<file path="src/rtl/mem_port_arbiter_pkg.sv">
// Shared types and constants for the unified memory-port arbiter.
package mem_port_arbiter_pkg;

  localparam int unsigned XLEN = 32;

  typedef enum logic [1:0] {
    IDLE   = 2'd0,
    ACCESS = 2'd1,
    RESP   = 2'd2
  } arb_state_e;

  localparam logic OWN_INST = 1'b0;
  localparam logic OWN_DATA = 1'b1;

endpackage

</file>
<file path="src/rtl/mem_arb_pick.sv">
// Combinational grant selection between the IF and MEM requesters.
module mem_arb_pick
  import mem_port_arbiter_pkg::*;
#(
  parameter int DATA_PRIORITY = 1
) (
  input  logic inst_req,
  input  logic data_req,
  input  logic last_grant,
  output logic grant_valid,
  output logic grant_owner
);

  always_comb begin
    grant_valid = inst_req | data_req;
    grant_owner = OWN_INST;
    if (inst_req && data_req) begin
      // Round-robin hands the port to whoever did not win last time.
      grant_owner = (DATA_PRIORITY != 0) ? OWN_DATA : ~last_grant;
    end else if (data_req) begin
      grant_owner = OWN_DATA;
    end
  end

endmodule

</file>
<file path="src/rtl/mem_port_arbiter.sv">
// Shares one single-beat memory port between instruction fetch and load/store.
module mem_port_arbiter
  import mem_port_arbiter_pkg::*;
#(
  parameter int DATA_PRIORITY  = 1,
  parameter int TIMEOUT_CYCLES = 64,
  parameter int TO_W           = 7
) (
  input  logic            clk,
  input  logic            reset,
  input  logic            inst_req_i,
  input  logic [XLEN-1:0] inst_addr_i,
  output logic            inst_done_o,
  output logic [XLEN-1:0] inst_rdata_o,
  input  logic            data_req_i,
  input  logic            data_we_i,
  input  logic [XLEN-1:0] data_addr_i,
  input  logic [XLEN-1:0] data_wdata_i,
  output logic            data_done_o,
  output logic [XLEN-1:0] data_rdata_o,
  output logic            mem_ce_o,
  output logic            mem_we_o,
  output logic [XLEN-1:0] mem_addr_o,
  output logic [XLEN-1:0] mem_wdata_o,
  input  logic [XLEN-1:0] mem_rdata_i,
  input  logic            mem_ack_i,
  output logic            timeout_o
);

  arb_state_e      state, state_next;
  logic            owner;
  logic            last_grant;
  logic            lat_we;
  logic [XLEN-1:0] lat_addr;
  logic [XLEN-1:0] lat_wdata;
  logic [TO_W-1:0] cnt;
  logic [XLEN-1:0] inst_rdata_q;
  logic [XLEN-1:0] data_rdata_q;
  logic            timeout_q;
  logic            grant_valid;
  logic            grant_owner;
  logic            to_hit;

  mem_arb_pick #(
    .DATA_PRIORITY(DATA_PRIORITY)
  ) u_pick (
    .inst_req   (inst_req_i),
    .data_req   (data_req_i),
    .last_grant (last_grant),
    .grant_valid(grant_valid),
    .grant_owner(grant_owner)
  );

  generate
    if (TIMEOUT_CYCLES != 0) begin : g_timeout
      assign to_hit = (cnt == TO_W'(TIMEOUT_CYCLES - 1));
    end else begin : g_no_timeout
      assign to_hit = 1'b0;
    end
  endgenerate

  always_ff @(posedge clk) begin
    if (reset) state <= IDLE;
    else       state <= state_next;
  end

  always_comb begin
    state_next = state;
    case (state)
      IDLE:    if (grant_valid) state_next = ACCESS;
      ACCESS:  if (mem_ack_i || to_hit) state_next = RESP;
      RESP:    state_next = IDLE;
      default: state_next = IDLE;
    endcase
  end

  always_ff @(posedge clk) begin
    if (reset) begin
      owner        <= OWN_INST;
      last_grant   <= OWN_INST;
      lat_we       <= 1'b0;
      lat_addr     <= '0;
      lat_wdata    <= '0;
      cnt          <= '0;
      inst_rdata_q <= '0;
      data_rdata_q <= '0;
      timeout_q    <= 1'b0;
    end else begin
      case (state)
        IDLE: begin
          if (grant_valid) begin
            owner      <= grant_owner;
            last_grant <= grant_owner;
            lat_we     <= (grant_owner == OWN_DATA) && data_we_i;
            lat_addr   <= (grant_owner == OWN_DATA) ? data_addr_i : inst_addr_i;
            lat_wdata  <= data_wdata_i;
            cnt        <= '0;
          end
        end
        ACCESS: begin
          // An ack in the final allowed cycle still completes normally.
          if (mem_ack_i) begin
            if (!lat_we) begin
              if (owner == OWN_INST) inst_rdata_q <= mem_rdata_i;
              else                   data_rdata_q <= mem_rdata_i;
            end
          end else if (to_hit) begin
            timeout_q <= 1'b1;
            if (owner == OWN_INST) inst_rdata_q <= '0;
            else                   data_rdata_q <= '0;
          end else begin
            cnt <= cnt + TO_W'(1);
          end
        end
        default: ;
      endcase
    end
  end

  assign mem_ce_o     = (state == ACCESS);
  assign mem_we_o     = mem_ce_o & lat_we;
  assign mem_addr_o   = mem_ce_o ? lat_addr  : '0;
  assign mem_wdata_o  = mem_ce_o ? lat_wdata : '0;
  assign inst_done_o  = (state == RESP) && (owner == OWN_INST);
  assign data_done_o  = (state == RESP) && (owner == OWN_DATA);
  assign inst_rdata_o = inst_rdata_q;
  assign data_rdata_o = data_rdata_q;
  assign timeout_o    = timeout_q;

endmodule
</file>
<file path="config.mk">
export PLATFORM = ihp-sg13g2
export DESIGN_NAME = mem_port_arbiter
export DESIGN_NICKNAME = d
export VERILOG_FILES = /design/src/rtl/mem_port_arbiter_pkg.sv /design/src/rtl/mem_arb_pick.sv /design/src/rtl/mem_port_arbiter.sv
export SDC_FILE = /design/constraint.sdc
export NUM_CORES = 1
export LEC_CHECK = 0
export ABC_AREA = 1
export BUFFER_PORTS_ARGS = -buffer_cell sg13g2_buf_2
export CORE_MARGIN = 35
export CORE_UTILIZATION = 45
export CTS_CLUSTER_DIAMETER = 30
export CTS_CLUSTER_SIZE = 6
export DETAILED_ROUTE_END_ITERATION = 8
export MAX_ROUTING_LAYER = Metal4
export PLACE_DENSITY_LB_ADDON = 0.15
export SETUP_SLACK_MARGIN = 0.1
export SKIP_LAST_GASP = 1
export SLEW_MARGIN = 10
export SYNTH_ARGS = -nofsm -noshare
export SYNTH_HDL_FRONTEND = slang
export SYNTH_SLANG_ARGS = --single-unit
export TNS_END_PERCENT = 20
</file>
<file path="constraint.sdc">
create_clock -name clk -period 1.5 [get_ports clk]
set_clock_uncertainty 0.2 [all_clocks]
set_input_delay 0.075 -clock clk [delete_from_list [all_inputs] [get_ports clk]]
set_output_delay 0.075 -clock clk [all_outputs]
set_load 0.02 [all_outputs]
</file>
<file path="ihp-sg13g2_excerpts/config.mk">
# Excerpt of ihp-sg13g2/config.mk
# The design's config.mk overrides what is set with ?=.
export DONT_USE_CELLS += \
sg13g2_lgcp_1 \
sg13g2_sighold \
sg13g2_slgcp_1 \
sg13g2_dfrbp_2
export MIN_ROUTING_LAYER    ?= Metal2
export MAX_ROUTING_LAYER    ?= Metal5
</file>
<file path="ihp-sg13g2_excerpts/tech.lef">
# Excerpt of ihp-sg13g2/lef/sg13g2_tech.lef
LAYER Metal1
  TYPE ROUTING ;
  DIRECTION HORIZONTAL ;
  PITCH 0.42 ;
  WIDTH 0.16 ;
END Metal1
LAYER Metal2
  TYPE ROUTING ;
  DIRECTION VERTICAL ;
  PITCH 0.48 ;
  WIDTH 0.20 ;
END Metal2
LAYER Metal3
  TYPE ROUTING ;
  DIRECTION HORIZONTAL ;
  PITCH 0.42 ;
  WIDTH 0.20 ;
END Metal3
LAYER Metal4
  TYPE ROUTING ;
  DIRECTION VERTICAL ;
  PITCH 0.48 ;
  WIDTH 0.20 ;
END Metal4
LAYER Metal5
  TYPE ROUTING ;
  DIRECTION HORIZONTAL ;
  PITCH 0.42 ;
  WIDTH 0.20 ;
END Metal5
# Excerpt of ihp-sg13g2/lef/sg13g2_stdcell.lef
SITE CoreSite
  CLASS CORE ;
  SIZE 0.48 BY 3.78 ;
END CoreSite
</file>
<file path="ihp-sg13g2_excerpts/setRC.tcl">
# Excerpt of ihp-sg13g2/setRC.tcl
# kohm/um and pF/um, for estimates until the routed wires are extracted.
set_layer_rc -layer Metal2 -resistance 2.53519E-03 -capacitance 1.69121E-04
set_layer_rc -layer Metal3 -resistance 1.54329E-03 -capacitance 1.82832E-04
set_layer_rc -layer Metal4 -resistance 6.31424E-04 -capacitance 1.66454E-04
set_layer_rc -layer Metal5 -resistance 6.84051E-04 -capacitance 8.57431E-05
set_wire_rc -signal -resistance 2.07259E-03 -capacitance 1.73072E-04
set_wire_rc -clock -resistance 2.48603E-03 -capacitance 1.44812E-04
</file>
<file path="ihp-sg13g2_excerpts/cells.lib">
/* Parts of the Liberty data used for synthesis and timing (excerpt, values as in the source).
   Cells: for some kinds of gate, the type with the most instances after synthesis of run 1. It also
   covers part of the worst setup path after synthesis of run 1. Some of that path's arcs have their
   delay table, in full. Other cells, attributes and tables are omitted. */
/* ihp-sg13g2/lib/sg13g2_stdcell_typ_1p20V_25C.lib */
library (sg13g2_stdcell_typ_1p20V_25C) {
  delay_model : table_lookup;
  capacitive_load_unit (1,pf);
  leakage_power_unit : "1pW";
  time_unit : "1ns";
  voltage_unit : "1V";
  nom_temperature : 25;
  nom_voltage : 1.2;
  operating_conditions (sg13g2_stdcell_typ_1p20V_25C) {
    process : 1;
    temperature : 25;
    voltage : 1.2;
  }
  lu_table_template (TIMING_DELAY_7x7ds1) {
    variable_1 : input_net_transition;
    variable_2 : total_output_net_capacitance;
  }
  cell (sg13g2_a21oi_1) {
    area : 9.072;
    cell_leakage_power : 114.477;
    pin (Y) {
      direction : "output";
      function : "!((A1*A2)+B1)";
    }
    pin (A1) {
      direction : "input";
      capacitance : 0.00301392;
    }
    pin (A2) {
      direction : "input";
      capacitance : 0.00304949;
    }
    pin (B1) {
      direction : "input";
      capacitance : 0.00287829;
    }
  }
  cell (sg13g2_buf_16) {
    area : 45.36;
    pin (X) {
      direction : "output";
      function : "A";
      timing () {
        related_pin : "A";
        timing_sense : positive_unate;
        timing_type : combinational;
        cell_fall (TIMING_DELAY_7x7ds1) {
          index_1 ("0.0186, 0.0966, 0.174, 0.3294, 0.6408, 1.263, 2.5074");
          index_2 ("0.001, 0.3744, 0.624, 1.0368, 1.728, 2.88, 4.8");
          values ( \
            "0.0631229, 0.12956, 0.165312, 0.223308, 0.320019, 0.480939, 0.749005", \
            "0.100157, 0.167888, 0.203552, 0.261638, 0.358405, 0.519348, 0.78702", \
            "0.124746, 0.194519, 0.230303, 0.288416, 0.385101, 0.546034, 0.813954", \
            "0.160312, 0.234926, 0.270804, 0.328902, 0.425571, 0.586231, 0.854067", \
            "0.208986, 0.292811, 0.329244, 0.386726, 0.482565, 0.643289, 0.910704", \
            "0.26891, 0.367907, 0.406347, 0.464199, 0.560185, 0.719694, 0.985989", \
            "0.346639, 0.465055, 0.50836, 0.569306, 0.66554, 0.826143, 1.0922" \
          );
        }
      }
    }
    pin (A) {
      direction : "input";
      capacitance : 0.0170499;
    }
  }
  cell (sg13g2_dfrbpq_1) {
    area : 48.9888;
    cell_leakage_power : 510.516;
    pin (Q) {
      direction : "output";
      function : "IQ";
      timing () {
        related_pin : "CLK";
        timing_sense : non_unate;
        timing_type : rising_edge;
        cell_rise (TIMING_DELAY_7x7ds1) {
          index_1 ("0.0186, 0.0966, 0.174, 0.3294, 0.6408, 1.263, 2.5074");
          index_2 ("0.001, 0.0234, 0.039, 0.0648, 0.108, 0.18, 0.3");
          values ( \
            "0.156312, 0.221556, 0.264872, 0.336742, 0.456284, 0.655461, 0.98727", \
            "0.193883, 0.259702, 0.303134, 0.374646, 0.494267, 0.693571, 1.02603", \
            "0.219552, 0.28525, 0.328671, 0.400172, 0.519756, 0.718981, 1.05283", \
            "0.258003, 0.323679, 0.367198, 0.438686, 0.558207, 0.75734, 1.0894", \
            "0.313349, 0.378983, 0.422406, 0.494019, 0.613563, 0.812697, 1.14462", \
            "0.389671, 0.455303, 0.498808, 0.570266, 0.689911, 0.889149, 1.22102", \
            "0.492522, 0.55849, 0.601935, 0.673454, 0.793027, 0.992345, 1.32417" \
          );
        }
      }
    }
    pin (CLK) {
      direction : "input";
      capacitance : 0.00276968;
    }
    pin (D) {
      direction : "input";
      capacitance : 0.00141962;
    }
    pin (RESET_B) {
      direction : "input";
      capacitance : 0.00508666;
    }
    ff (IQ,IQN) {
      clear : "RESET_B'";
      clocked_on : "CLK";
      next_state : "D";
    }
  }
  cell (sg13g2_nand2_1) {
    area : 7.2576;
    cell_leakage_power : 81.2456;
    pin (Y) {
      direction : "output";
      function : "!(A*B)";
    }
    pin (A) {
      direction : "input";
      capacitance : 0.00288593;
    }
    pin (B) {
      direction : "input";
      capacitance : 0.00297812;
    }
  }
  cell (sg13g2_nor2_1) {
    area : 7.2576;
    cell_leakage_power : 82.9235;
    pin (Y) {
      direction : "output";
      function : "!(A+B)";
    }
    pin (A) {
      direction : "input";
      capacitance : 0.00304068;
    }
    pin (B) {
      direction : "input";
      capacitance : 0.00291906;
    }
  }
}
</file>
# == Word-level counts from Yosys, hierarchy flattened ==
# Cells that the tools add are included.
# totals
reg_bits,140
input_bits,134
mem_bits_ro,0
ramBits,0
out_inout_bits,133
word_cells,58
mem_count,0
latchBits,0
# op_classes
reduce_logical,14
n_mul,0
n_eq_ne,8
addsub,1
n_lt_le_gt_ge,0
n_bitwise,4
div,0
muxes,22
shift,0
# op_table
cell,n
$mux 32,13
$mux 7,3
$pmux 7 s2,1
$reduce_and 4->1,3
$ne 2x2->1 const B,4
$add 7x1->7 const B,1
$eq 7x6->1 const B,1
$logic_and 1x1->1,4
$mux 2,2
$pmux 2 s2,1
$reduce_and 2->1,2
$reduce_bool 2->1,2
$reduce_and 3->1,1
$eq 2x1->1 const B,1
$eq 2x2->1 const B,1
$logic_not 2->1,1
$mux 1,2
$ne 2x1->1 const B,1
$not 1->1,2
$and 1x1->1,1
$logic_or 1x1->1,1
$or 1x1->1,1

# == Logic depth before layout (Yosys ltp) ==
# Gate-level depths: netlist of run 1.
# logic_depth
word_depth,4
ltp_mapped,14
depth_no_buf,9

# == Hierarchy ==
# From an unflattened synthesis of run 1, not the netlist that was laid out.
# hier_totals
cells_unflattened,882
hier_area_um2,13212.5
# modules_own_cells
mod,area_each_um2,n_inst,cells_per_inst,seq_area_each_um2
mem_port_arbiter,13179.8,1,878,6858.4
mem_arb_pick,32.7,1,4,0.0

# == Worst setup path before layout of run 1 ==
# OpenSTA, ideal clock, no wires.
# synth_timing
path_type,flip-flop to flip-flop
start,register cnt[0]
end,register data_rdata_q[13] (netlist: data_rdata_o[13])
setup_time_ps,118
period_less_slack_ps,1426
setup_slack_ps,74
path_stages_with_launch,13
required_time_ps,1182
t_arrival_ps,1108
n_path_buf,4
cell_sequence,dfrbpq_1 > nand3_1 > nor3_2 > nand4_1 > buf_4 > nand2_2 > buf_8 > nand2_2 > buf_8 > buf_16 > nand2_2 > nand2_2 > nor2b_2
# synth_via
elab_chain_cells,3
# synth_rtl
item,line_no,text
from (decl),mem_port_arbiter.sv:36,logic [TO_W-1:0] cnt;
from (signal assigned),mem_port_arbiter.sv:112,cnt <= cnt + TO_W'(1);
$eq 7x6->1,mem_port_arbiter.sv:56,assign to_hit = (cnt == TO_W'(TIMEOUT_CYCLES - 1));
$reduce_bool 2->1 (no source line),n/a,
$reduce_and 4->1 (no source line),n/a,
to (signal assigned),mem_port_arbiter.sv:105,else data_rdata_q <= mem_rdata_i;
to (decl),mem_port_arbiter.sv:38,logic [XLEN-1:0] data_rdata_q;
# No other way between the ends.
# A chain may end at the register's enable or synchronous reset.

# == Worst setup path after layout of run 1 ==
# layout_timing
start,register state[1]
end,output port mem_wdata_o[7]
# layout_via
elab_chain_cells,2
# layout_rtl
item,line_no,text
from (decl),mem_port_arbiter.sv:30,"arb_state_e state, state_next;"
from (signal assigned),mem_port_arbiter.sv:64,else state <= state_next;
$eq 2x1->1,mem_port_arbiter.sv:120,assign mem_ce_o = (state == ACCESS);
$mux 32,mem_port_arbiter.sv:123,assign mem_wdata_o = mem_ce_o ? lat_wdata : '0;
to (decl),mem_port_arbiter.sv:24,"output logic [XLEN-1:0] mem_wdata_o,"
# No other way between the ends.

# == The excerpt's cells in the synthesized netlist of run 1 ==
# synth_cell_usage
cell_type,n,area_um2
nand2_1,147,1066.9
dfrbpq_1,140,6858.4
nor2_1,115,834.6
a21oi_1,102,925.3
buf_16,1,45.4
other types (19),377,3287.6
all cells,882,13018.2

# == Worst setup path after synthesis of run 1, arc by arc ==
# OpenSTA, ideal clock, no wires.
# synth_launch
path_type,flip-flop to flip-flop
launch_clk_at_ns,0.0000
# synth_arcs
cell_type,arc,edges,in_slew_ns,output_load_pF,cell_delay_ns,out_arrival_ns
dfrbpq_1,CLK -> Q,rise -> rise,0.0000,0.0116,0.1782,0.1782
nand3_1,A -> Y,rise -> fall,0.0578,0.0105,0.1167,0.2949
nor3_2,C -> Y,fall -> rise,0.1134,0.0148,0.1382,0.4331
nand4_1,A -> Y,rise -> fall,0.1391,0.0036,0.1155,0.5486
buf_4,A -> X,fall -> fall,0.0950,0.0203,0.1126,0.6612
nand2_2,A -> Y,fall -> rise,0.0328,0.0087,0.0357,0.6969
buf_8,A -> X,rise -> rise,0.0580,0.0339,0.0879,0.7849
nand2_2,A -> Y,rise -> fall,0.0320,0.0084,0.0482,0.8331
buf_8,A -> X,fall -> fall,0.0435,0.0395,0.0885,0.9216
buf_16,A -> X,fall -> fall,0.0310,0.0550,0.0786,1.0003
nand2_2,A -> Y,fall -> rise,0.0266,0.0057,0.0294,1.0297
nand2_2,A -> Y,rise -> fall,0.0287,0.0055,0.0407,1.0703
nor2b_2,A -> Y,fall -> rise,0.0384,0.0014,0.0372,1.1075
# synth_capture
t_arrival_ns,1.1075
required_time_ns,1.1817
setup_slack_ns,0.0742

==> metrics.cfg, run 1 <==
[outcome]
status=complete, but fails checks
violations=max-fanout violations

[finish]
mostFrequentLayoutCells=buf_2, tiehi, dfrbpq_1, nand2_1, dlygate4sd3_1
areaGrowthSynthToFinish_pct=65.3
final_nets=1672
layout-drive-gt1-share_pct=29.0
final_common_cell=buf_2

[floorplan]
dieArea_um2=57600
core_um2=28300
die_w_um=240
start_util_pct=46.1
chipHeight_um=240
rows=44
pin_count=267
taps=0

[setup_path]
ff2ff_path_depth=12
r2r-end=inst_rdata_o[29]
regToRegStartpoint=state[1]
cp_slowest_stage_delay_ns=0.19
criticalPathCategory=reg -> out
worstSetupStartpointType=flip-flop
cp.arrival_ns=1.21
crit_slowest_cell=dfrbpq_2
critPathMaxFanout=8
cp_common_cell=buf_16
r2r_slack_ns=0.03
endpoint_kind=output port
crit_required_ns=1.22
worstPathCellList=inv_4 -> nand2_2 -> buf_8 -> buf_16 -> buf_16 -> buf_16 -> nor2_2 -> buf_8

[clocking]
clk_latency_ns=0.37
htree_levels=5
root_buffer=buf_8
clk_path_buf_depth=3
clk_pin_slew_ns=0.02
clkSinkCount=140
cts_inserted_buffers=49
cts_tree=built

[hold_path]
worstHoldStart=data_req_i
whs_endpoint=owner
hold_class=in -> reg
whs_path_depth=6

[power_and_ir_drop]
powerDensity_nw_per_um2=547
switchingPower_mw=2.29
p_seq_share_pct=47.0
leakage_nw=632
clkPwrFrac_pct=38.6
p_int_mw=9.47
switching_share_pct=19.5
p_comb_share_pct=14.4
irDropWorstVdd_uv=10600

[synthesis]
synthFlopType=dfrbpq_1
synth_cells=882
ys_types=24
syn_area_per_cell_um2=14.8
ys_ff_latch=140
synth_seq_area_share_pct=52.7
synth_warnings=1
synth_area_um2=13000

[timing]
whs_ns=0.0423
rsz0062_at_grt=yes
worst_slack_ns=0.0123
slew_viol_final=0
setup_viol=0
hold_viol_final=0
finalCriticalPeriod_ns=1.49
tightest_slew_ns=0.224
drv_fanout=1
max_freq_mhz=672
max-slew-margin-rel_pct=91.0
finalCritPeriodShare_pct=99.2

[detailed_routing]
viasPerCell=5.11
wl_um=41900
num_vias=7911
detail_route.wl_per_cell_um=27.1
antenna_left=0
drt_iter0_drc=530
drc=0
drt_first_pass_iters=5

[grt]
first_global_vias=7857
antenna_found_initial=1
grt_pass1_wl_um=60200
grtUsagemetal3_pct=13.5
metal2_usage_pct=24.6
grt-busiest-layer=Metal2
grt_overflow_total=0
grt_use_metal4_pct=0.148
grt_max_degree=17
grt.total_usage_pct=12.8

[job]
max_cap_violations=0

[place]
post-dp-hpwl_um=30200
io_buffers=266
place_ws_ns=0.00143
gp_congestion=0.720

-- metal layers --
| layer | up-vias | routed length, µm | part of all wire, % |
|---|---|---|---|
| Metal1 | 4080 | - | - |
| Metal2 | 3620 | 23700 | 57 |
| Metal3 | 211 | 16900 | 40 |
| Metal4 | 0 | 1370 | 3.3 |
| Metal5 | - | 0 | 0 |
-- layout make-up --
cell class	instances	area (µm²)
flip-flops and latches	140	6870
multi-input cells	599	5190
repair buffers	533	6450
inverters	75	417
tie cells	140	1020
clock inverters	12	65.3
fillers	1198	6740
diodes	1	5.44
clock buffers	49	1500
-- worst max-delay path by stage --
| stage | start | end | cells past startpoint |
|---|---|---|---|
| 6_report | state[1] | mem_wdata_o[7] | 8 |
| 5_1_grt | cnt[1] | data_rdata_o[8] | 10 |
| 4_1_cts | cnt[2] | data_rdata_o[8] | 10 |
| 3_5_place_dp | cnt[1] | data_rdata_o[8] | 10 |
| 3_3_place_gp | cnt[1] | data_rdata_o[8] | 10 |
| 2_1_floorplan | cnt[1] | data_rdata_o[13] | 12 |
-- Yosys cell counts, drive strengths merged (2+ instances only) --
cell | count | area (µm²)
nor2 | 115 | 835
o21ai | 66 | 599
dfrbpq | 140 | 6860
inv | 75 | 410
nand2b | 2 | 18.1
nor2b | 95 | 898
nor3 | 4 | 43.5
nand2 | 171 | 1330
buf | 67 | 680
nand3 | 38 | 345
a22oi | 2 | 21.7
a21oi | 104 | 954
-- flip-flops by register name, indices dropped and copies added, names as in the netlist --
register and count:
inst_rdata_o 32, data_rdata_o 32, state 2, owner 1, lat_wdata 32, lat_addr 32
cnt 7, lat_we 1, timeout_o 1
-- stage by stage --
| step | power [mW] | TNS, ns | area [µm²] | cells | utilization (%) |
|---|---|---|---|---|---|
| floorplan | 6.25 | 0 | 14000 | 1021 | - |
| detailed placement | 6.77 | 0 | 16800 | 1330 | 59.5 |
| global placement | 6.75 | 0 | 16800 | 1330 | 59.5 |
| CTS | 11.7 | 0 | 21100 | 1534 | 74.8 |
| finish | 11.8 | 0 | 21500 | 1549 | 76.1 |
| global route | 12.2 | -1.57 | 21500 | 1549 | 76.1 |
-- cell families after synthesis --
| group | synth area share [%] |
|---|---|
| AOI/OAI and AO/OA | 12.1 |
| buffers and inverters | 8.38 |
| DFF | 52.7 |
| other | 0.0557 |
| and+or+nand+nor | 26.8 |
-- power by group through the flow --
stage                     Sequential (mW)  Clock (mW)  Combinational [mW]
after floorplan                      5.57           0               0.673
after global placement               5.55           0                1.20
after detailed placement             5.55           0                1.21
after CTS                            5.52        4.59                1.59
after global routing                 5.54        4.79                1.83
final                                5.52        4.54                1.70
-- critical path, delay by kind of cell (launching register included) --
family                 cells  cell delay, ns
flip-flops                 1            0.19
AND/OR/NAND/NOR            2            0.18
buffers and inverters      6            0.48
-- timing repair --
| action | 4_1_cts | 5_1_grt |
|---|---|---|
| gates resized for setup | 66 | 46 |
| setup buffers | 11 | 14 |
| pin swaps | 5 | 8 |
| hold buffers | 132 | 0 |
| endpoints found under the setup margin | 124 | 157 |
| hold endpoints to repair | 140 | 0 |
Power figures use the tool's default switching activity.
==> inputs of run 2 (changes only) <==
--- a/config.mk
+++ b/config.mk
@@ -5,7 +5,6 @@
 export SDC_FILE = /design/constraint.sdc
 export NUM_CORES = 1
 export LEC_CHECK = 0
-export ABC_AREA = 1
 export BUFFER_PORTS_ARGS = -buffer_cell sg13g2_buf_2
 export CORE_MARGIN = 35
 export CORE_UTILIZATION = 45
==> run 2 against run 1 <==
Net effect: combinational power increased by 6%; count of clock-buffer cells in the layout unchanged; worst hold slack improved by 0.015 ns; the run still ends with max-fanout violations unresolved; flip-flop and latch count unchanged; worst setup slack improved by 0.042 ns; global-route usage about the same; cell count increased by 2.6%; die area increased by 4.9%; sequential power about the same; register-to-register slack improved by 0.05 ns; routed wire length increased by 6.1%.
==> metrics.cfg, run 2 <==
[floorplan]
start_util_pct=46.6
die_w_um=246
chipHeight_um=246
taps=0
dieArea_um2=60500
core_um2=29900
pin_count=267
rows=45

[finish]
layout-drive-gt1-share_pct=24.7
final_common_cell=buf_2
fillers=1229
final_util_pct=75.5
areaGrowthSynthToFinish_pct=62.2
final_nets=1714
mostFrequentLayoutCells=buf_2, tiehi, dfrbpq_1, dlygate4sd3_1, buf_1
diodes=0

[synthesis]
synth_warnings=1
ys_types=28
post-synth-top-area-cell=dfrbpq_1
synth_seq_area_share_pct=49.3
synth_most_common_cell=dfrbpq_1
synthFlopType=dfrbpq_1
synth_top_area_share_pct=49.3
syn_area_per_cell_um2=15.4
synth_top_cells_by_count=dfrbpq_1, nor2_1, nand3_1, and2_1, nand2_1
synth_area_um2=13900
ys_ff_latch=140
ys_top_cells_by_area=dfrbpq_1, nand3_1, nor2_1, and2_1, mux2_1
synth_cells=903

[outcome]
violations=max-fanout violations
status=complete, but fails checks

[setup_path]
criticalPathCategory=reg -> out
cp.arrival_ns=1.17
worstSetupStartpointType=flip-flop
cp_slowest_stage_delay_ns=0.19
crit_required_ns=1.22
endpoint_kind=output port
worstPathCellList=nand2b_2 -> inv_2 -> buf_8 -> buf_8 -> buf_2 -> and2_2 -> buf_8
cp_common_cell=buf_8
critPathMaxFanout=8
crit_slowest_cell=dfrbpq_2

[grt]
grt.total_usage_pct=12.9
grt_max_degree=17
grt_overflow_total=0
grt_pass1_wl_um=64600
antenna_found_initial=0
first_global_vias=8687

[timing]
worst_slack_ns=0.0544
whs_ns=0.0569
rsz0062_at_grt=yes
finalCriticalPeriod_ns=1.45
max_freq_mhz=692
tightest_slew_ns=0.261
max-slew-margin-rel_pct=89.6
hold_viol_final=0
finalCritPeriodShare_pct=96.4
slew_viol_final=0
setup_viol=0
drv_fanout=1

[power_and_ir_drop]
power_mw=11.9
irDropWorstVdd_uv=11200
leakage_nw=684
powerDensity_nw_per_um2=528

[clocking]
clkSinkCount=140
root_buffer=buf_8
cts_tree=built
clk_pin_slew_ns=0.02
clk_latency_ns=0.37
clk_path_buf_depth=3
htree_levels=5
cts_inserted_buffers=49

[place]
post-dp-hpwl_um=31600
io_buffers=266
place_ws_ns=0.0814
gp_congestion=0.740

[detailed_routing]
wl_um=44500
drt_first_pass_iters=4
detail_route.wl_per_cell_um=28.0
drc=0
drt_iter0_drc=496
viasPerCell=5.39
antenna_left=0
num_vias=8564

[hold_path]
hold_class=in -> reg

[job]
max_cap_violations=0

## run 2: changes by cell type after synthesis, moves of 33 or more
cell / delta
a21oi_1: -65
nor2b_1: -49
nand2b_1: +34
nand3_1: +62
nand4_1: +34
and2_1: +72
nor3_1: +33
inv_1: -37
nand2_1: -79
mux2_1: +34
## run 2: metrics by stage
stage	setup TNS, ns	instances	instance area (µm²)
floorplan	0	1042	14900
global placement	0	1370	17800
detailed placement	0	1370	17800
CTS	0	1574	22200
global route	-0.232	1590	22600
finish	0	1590	22600
## run 2: cells by family after synthesis
family / count (synthesis) / share of synthesized area (%)
AOI/OAI and AO/OA: 78 / 5.20
and+or+nand+nor: 528 / 33.3
buffers and inverters: 122 / 7.79
muxes: 34 / 4.43
other: 1 / 0.0521
DFF: 140 / 49.3
## run 2: path summary, 6_finish.rpt
kind	endpoint	startpoint	depth (start not counted)	slack, ns
setup / recovery	mem_wdata_o[11]	state[1]	7	0.05
hold reg to reg	timeout_o	timeout_o	2	0.08
hold / removal	lat_wdata[5]	data_wdata_i[5]	4	0.06
setup reg to reg	lat_addr[20]	state[1]	8	0.08
## run 2: power by group
group	internal [mW]	switching, mW
Combinational	0.938	0.868
Clock	3.18	1.37
Sequential	5.44	0.111
Total	9.56	2.35
## run 2: layout make-up
| class | instances | area [µm²] | area share, % |
|---|---|---|---|
| Inverter | 39 | 216 | 0.957 |
| Tie cell | 140 | 1020 | 4.50 |
| Timing Repair Buffer | 570 | 6920 | 30.7 |
| Sequential cell | 140 | 6860 | 30.4 |
| Clock inverter | 12 | 65.3 | 0.289 |
| Multi-Input combinational cell | 640 | 5990 | 26.5 |
| Clock buffer | 49 | 1500 | 6.66 |
## run 2: worst max-delay path, delay by kind of cell (launching register included)
kind,cells,cell delay [ns]
buffers and inverters,5,0.38
flip-flops,1,0.19
AND/OR/NAND/NOR,2,0.24
## run 2: repair_timing
item                                    in CTS  in global routing
setup buffers                               10                 16
endpoints found under the setup margin      69                173
hold buffers                               133                  0
endpoints found under the hold margin      140                  0
pin swaps                                   16                 21
gates resized for setup                     57                 35
## run 2: routing by layer
layer / track usage, % / routed length (µm) / vias to the layer above
Metal1: - / - / 4373
Metal2: 23.6 / 24000 / 3950
Metal3: 14.2 / 18600 / 241
Metal5: - / 0 / -
Metal4: 0.413 / 1840 / 0
==> inputs of run 3 (changes only) <==
--- a/config.mk
+++ b/config.mk
@@ -5,9 +5,10 @@
 export SDC_FILE = /design/constraint.sdc
 export NUM_CORES = 1
 export LEC_CHECK = 0
+export ABC_AREA = 1
 export BUFFER_PORTS_ARGS = -buffer_cell sg13g2_buf_2
 export CORE_MARGIN = 35
-export CORE_UTILIZATION = 45
+export CORE_UTILIZATION = 52
 export CTS_CLUSTER_DIAMETER = 30
 export CTS_CLUSTER_SIZE = 6
 export DETAILED_ROUTE_END_ITERATION = 8
==> run 3 against run 2 <==
Net effect: the run ends with max-fanout violations, negative setup slack unresolved; non-clock buffer count shrank 35; cell count shrank 2.5%; critical path depth grew 2; clock power grew 2%; sequential power is essentially flat; critical endpoint is now data_rdata_o[13]; highest routed layer unchanged.
==> metrics.cfg, run 3 (synthesis results as in run 1) <==
[outcome]
status=complete, but fails checks
violations=max-fanout violations, negative setup slack

[setup_path]
crit_required_ns=1.55
crit_slowest_cell=nand4_1
cp_slowest_stage_delay_ns=0.20
r2r_slack_ns=-0.06
worstSetupStartpointType=flip-flop
r2r-end=data_rdata_o[13]
ff2ff_path_depth=9
cp.arrival_ns=1.61
endpoint_kind=flip-flop
regToRegStartpoint=cnt[2]
criticalPathCategory=reg -> reg
worstPathCellList=nand3_1 -> nor3_2 -> nand4_1 -> buf_2 -> a21oi_2 -> buf_8 -> buf_8 -> nand2_1 -> nor2b_2
critPathMaxFanout=7
cp_common_cell=buf_8

[finish]
final_common_cell=buf_2
mostFrequentLayoutCells=buf_2, dlygate4sd3_1, tiehi, dfrbpq_1, nand2_1
diodes=0
areaGrowthSynthToFinish_pct=66.9
final_nets=1674
fillers=711
layout-drive-gt1-share_pct=30.1
final-instance-count-excl-fill=1550

[detailed_routing]
drt_iter0_drc=563
antenna_left=0
wl_um=47700
drc=0
drt_first_pass_iters=5
metal4_length_um=4050
wl_metal2_um=25900
num_vias=8549
detail_route.wl_per_cell_um=30.8
viasPerCell=5.52
route.metal3.wl_um=17800

[place]
place_ws_ns=0.0387
gp_congestion=0.733
dp_cells=1325
io_buffers=266
post-dp-hpwl_um=29600

[floorplan]
chipHeight_um=228
core_um2=24500
dieArea_um2=52100
start_util_pct=53.2
pin_count=267
die_w_um=228
taps=0
rows=41

[clocking]
clk_latency_ns=0.37
clk_path_buf_depth=3
root_buffer=buf_8
clk_pin_slew_ns=0.03
cts_inserted_buffers=49
clkSinkCount=140
htree_levels=5
cts_tree=built

[timing]
finalCritPeriodShare_pct=104
hold_viol_final=0
slew_viol_final=0
setup_viol=33
drv_fanout=1
rsz0062_at_grt=yes
finalCriticalPeriod_ns=1.56
max_freq_mhz=643
whs_ns=0.0781
tightest_slew_ns=0.231
max-slew-margin-rel_pct=90.8
worst_slack_ns=-0.0563

[power_and_ir_drop]
irDropWorstVdd_uv=21200
powerDensity_nw_per_um2=550
power_mw=12.0
leakage_nw=422

[hold_path]
whs_path_depth=3
worstHoldStart=reset
hold_class=in -> reg
whs_endpoint=cnt[4]

[grt]
grt_pass1_wl_um=66100
first_global_vias=8311
antenna_found_initial=0
grt_max_degree=17
grt.total_usage_pct=15.7
grt_overflow_total=0

[job]
max_cap_violations=0

==> run 3: cell types whose count changed in the layout (fill, tap and decap cells not counted), sizes merged, moves of 34 or more <==
cell    before  now
nand4       35    1
buf        486  441
nand2b      36    2
and2        72    0
nand2       71  171
nand3      100   38
a21oi       38  104
inv         51   87
nor2b       36   95
mux2        34    0
==> run 3: layout make-up <==
cell class	count	area (µm²)	share of cell area (%)
Clock buffer	49	1500	6.92
Tie cell	140	1020	4.68
Inverter	75	419	1.93
Clock inverter	12	65.3	0.301
Timing Repair Buffer	535	6610	30.4
Multi-Input combinational cell	599	5250	24.2
Sequential cell	140	6870	31.6
==> run 3: power breakdown <==
group          internal (mW)  switching (mW)
Combinational          0.875           0.912
Clock                   3.18            1.45
Sequential              5.43          0.0942
==> run 3: critical path, delay by kind of cell, from the launching register on <==
kind	cells	cell delay (ns)
flip-flops	1	0.19
buffers and inverters	3	0.34
AO/OA/AOI/OAI	1	0.08
AND/OR/NAND/NOR	5	0.61
==> run 3: routing by layer <==
metal   share of wire [%]  vias up  global-route usage (%)
Metal1                  -     4084                       -
Metal4                8.5        0                    1.45
Metal5                  0        -                       -
Metal3                 37      489                    15.0
Metal2                 54     3976                    30.7
==> run 3: through the flow <==
step | instance area, µm² | util (%) | setup TNS [ns]
2_1_floorplan | 14000 | - | 0
5_1_grt | 21700 | 88.8 | -6.67
3_3_place_gp | 16700 | 68.2 | 0
6_report | 21700 | 88.8 | -0.582
3_5_place_dp | 16700 | 68.2 | 0
4_1_cts | 21300 | 87.2 | 0
==> run 3: worst max path at each step <==
stage	to	start	slack, ns	depth (start not counted)
global route	cnt[2]	cnt[2]	-0.17	9
finish	data_rdata_o[13]	cnt[2]	-0.06	9
floorplan	data_rdata_o[13]	cnt[1]	0.08	12
detailed placement	data_rdata_o[30]	cnt[1]	0.04	9
global placement	data_rdata_o[14]	cnt[1]	0.11	9
CTS	data_rdata_o[0]	cnt[0]	0.07	9
==> run 3: repair_timing <==
action	CTS	global route
endpoints found under the hold margin	140	0
setup endpoints to repair	120	193
gates resized for setup	88	59
pin swaps	3	10
setup buffers	11	10
hold buffers	143	0
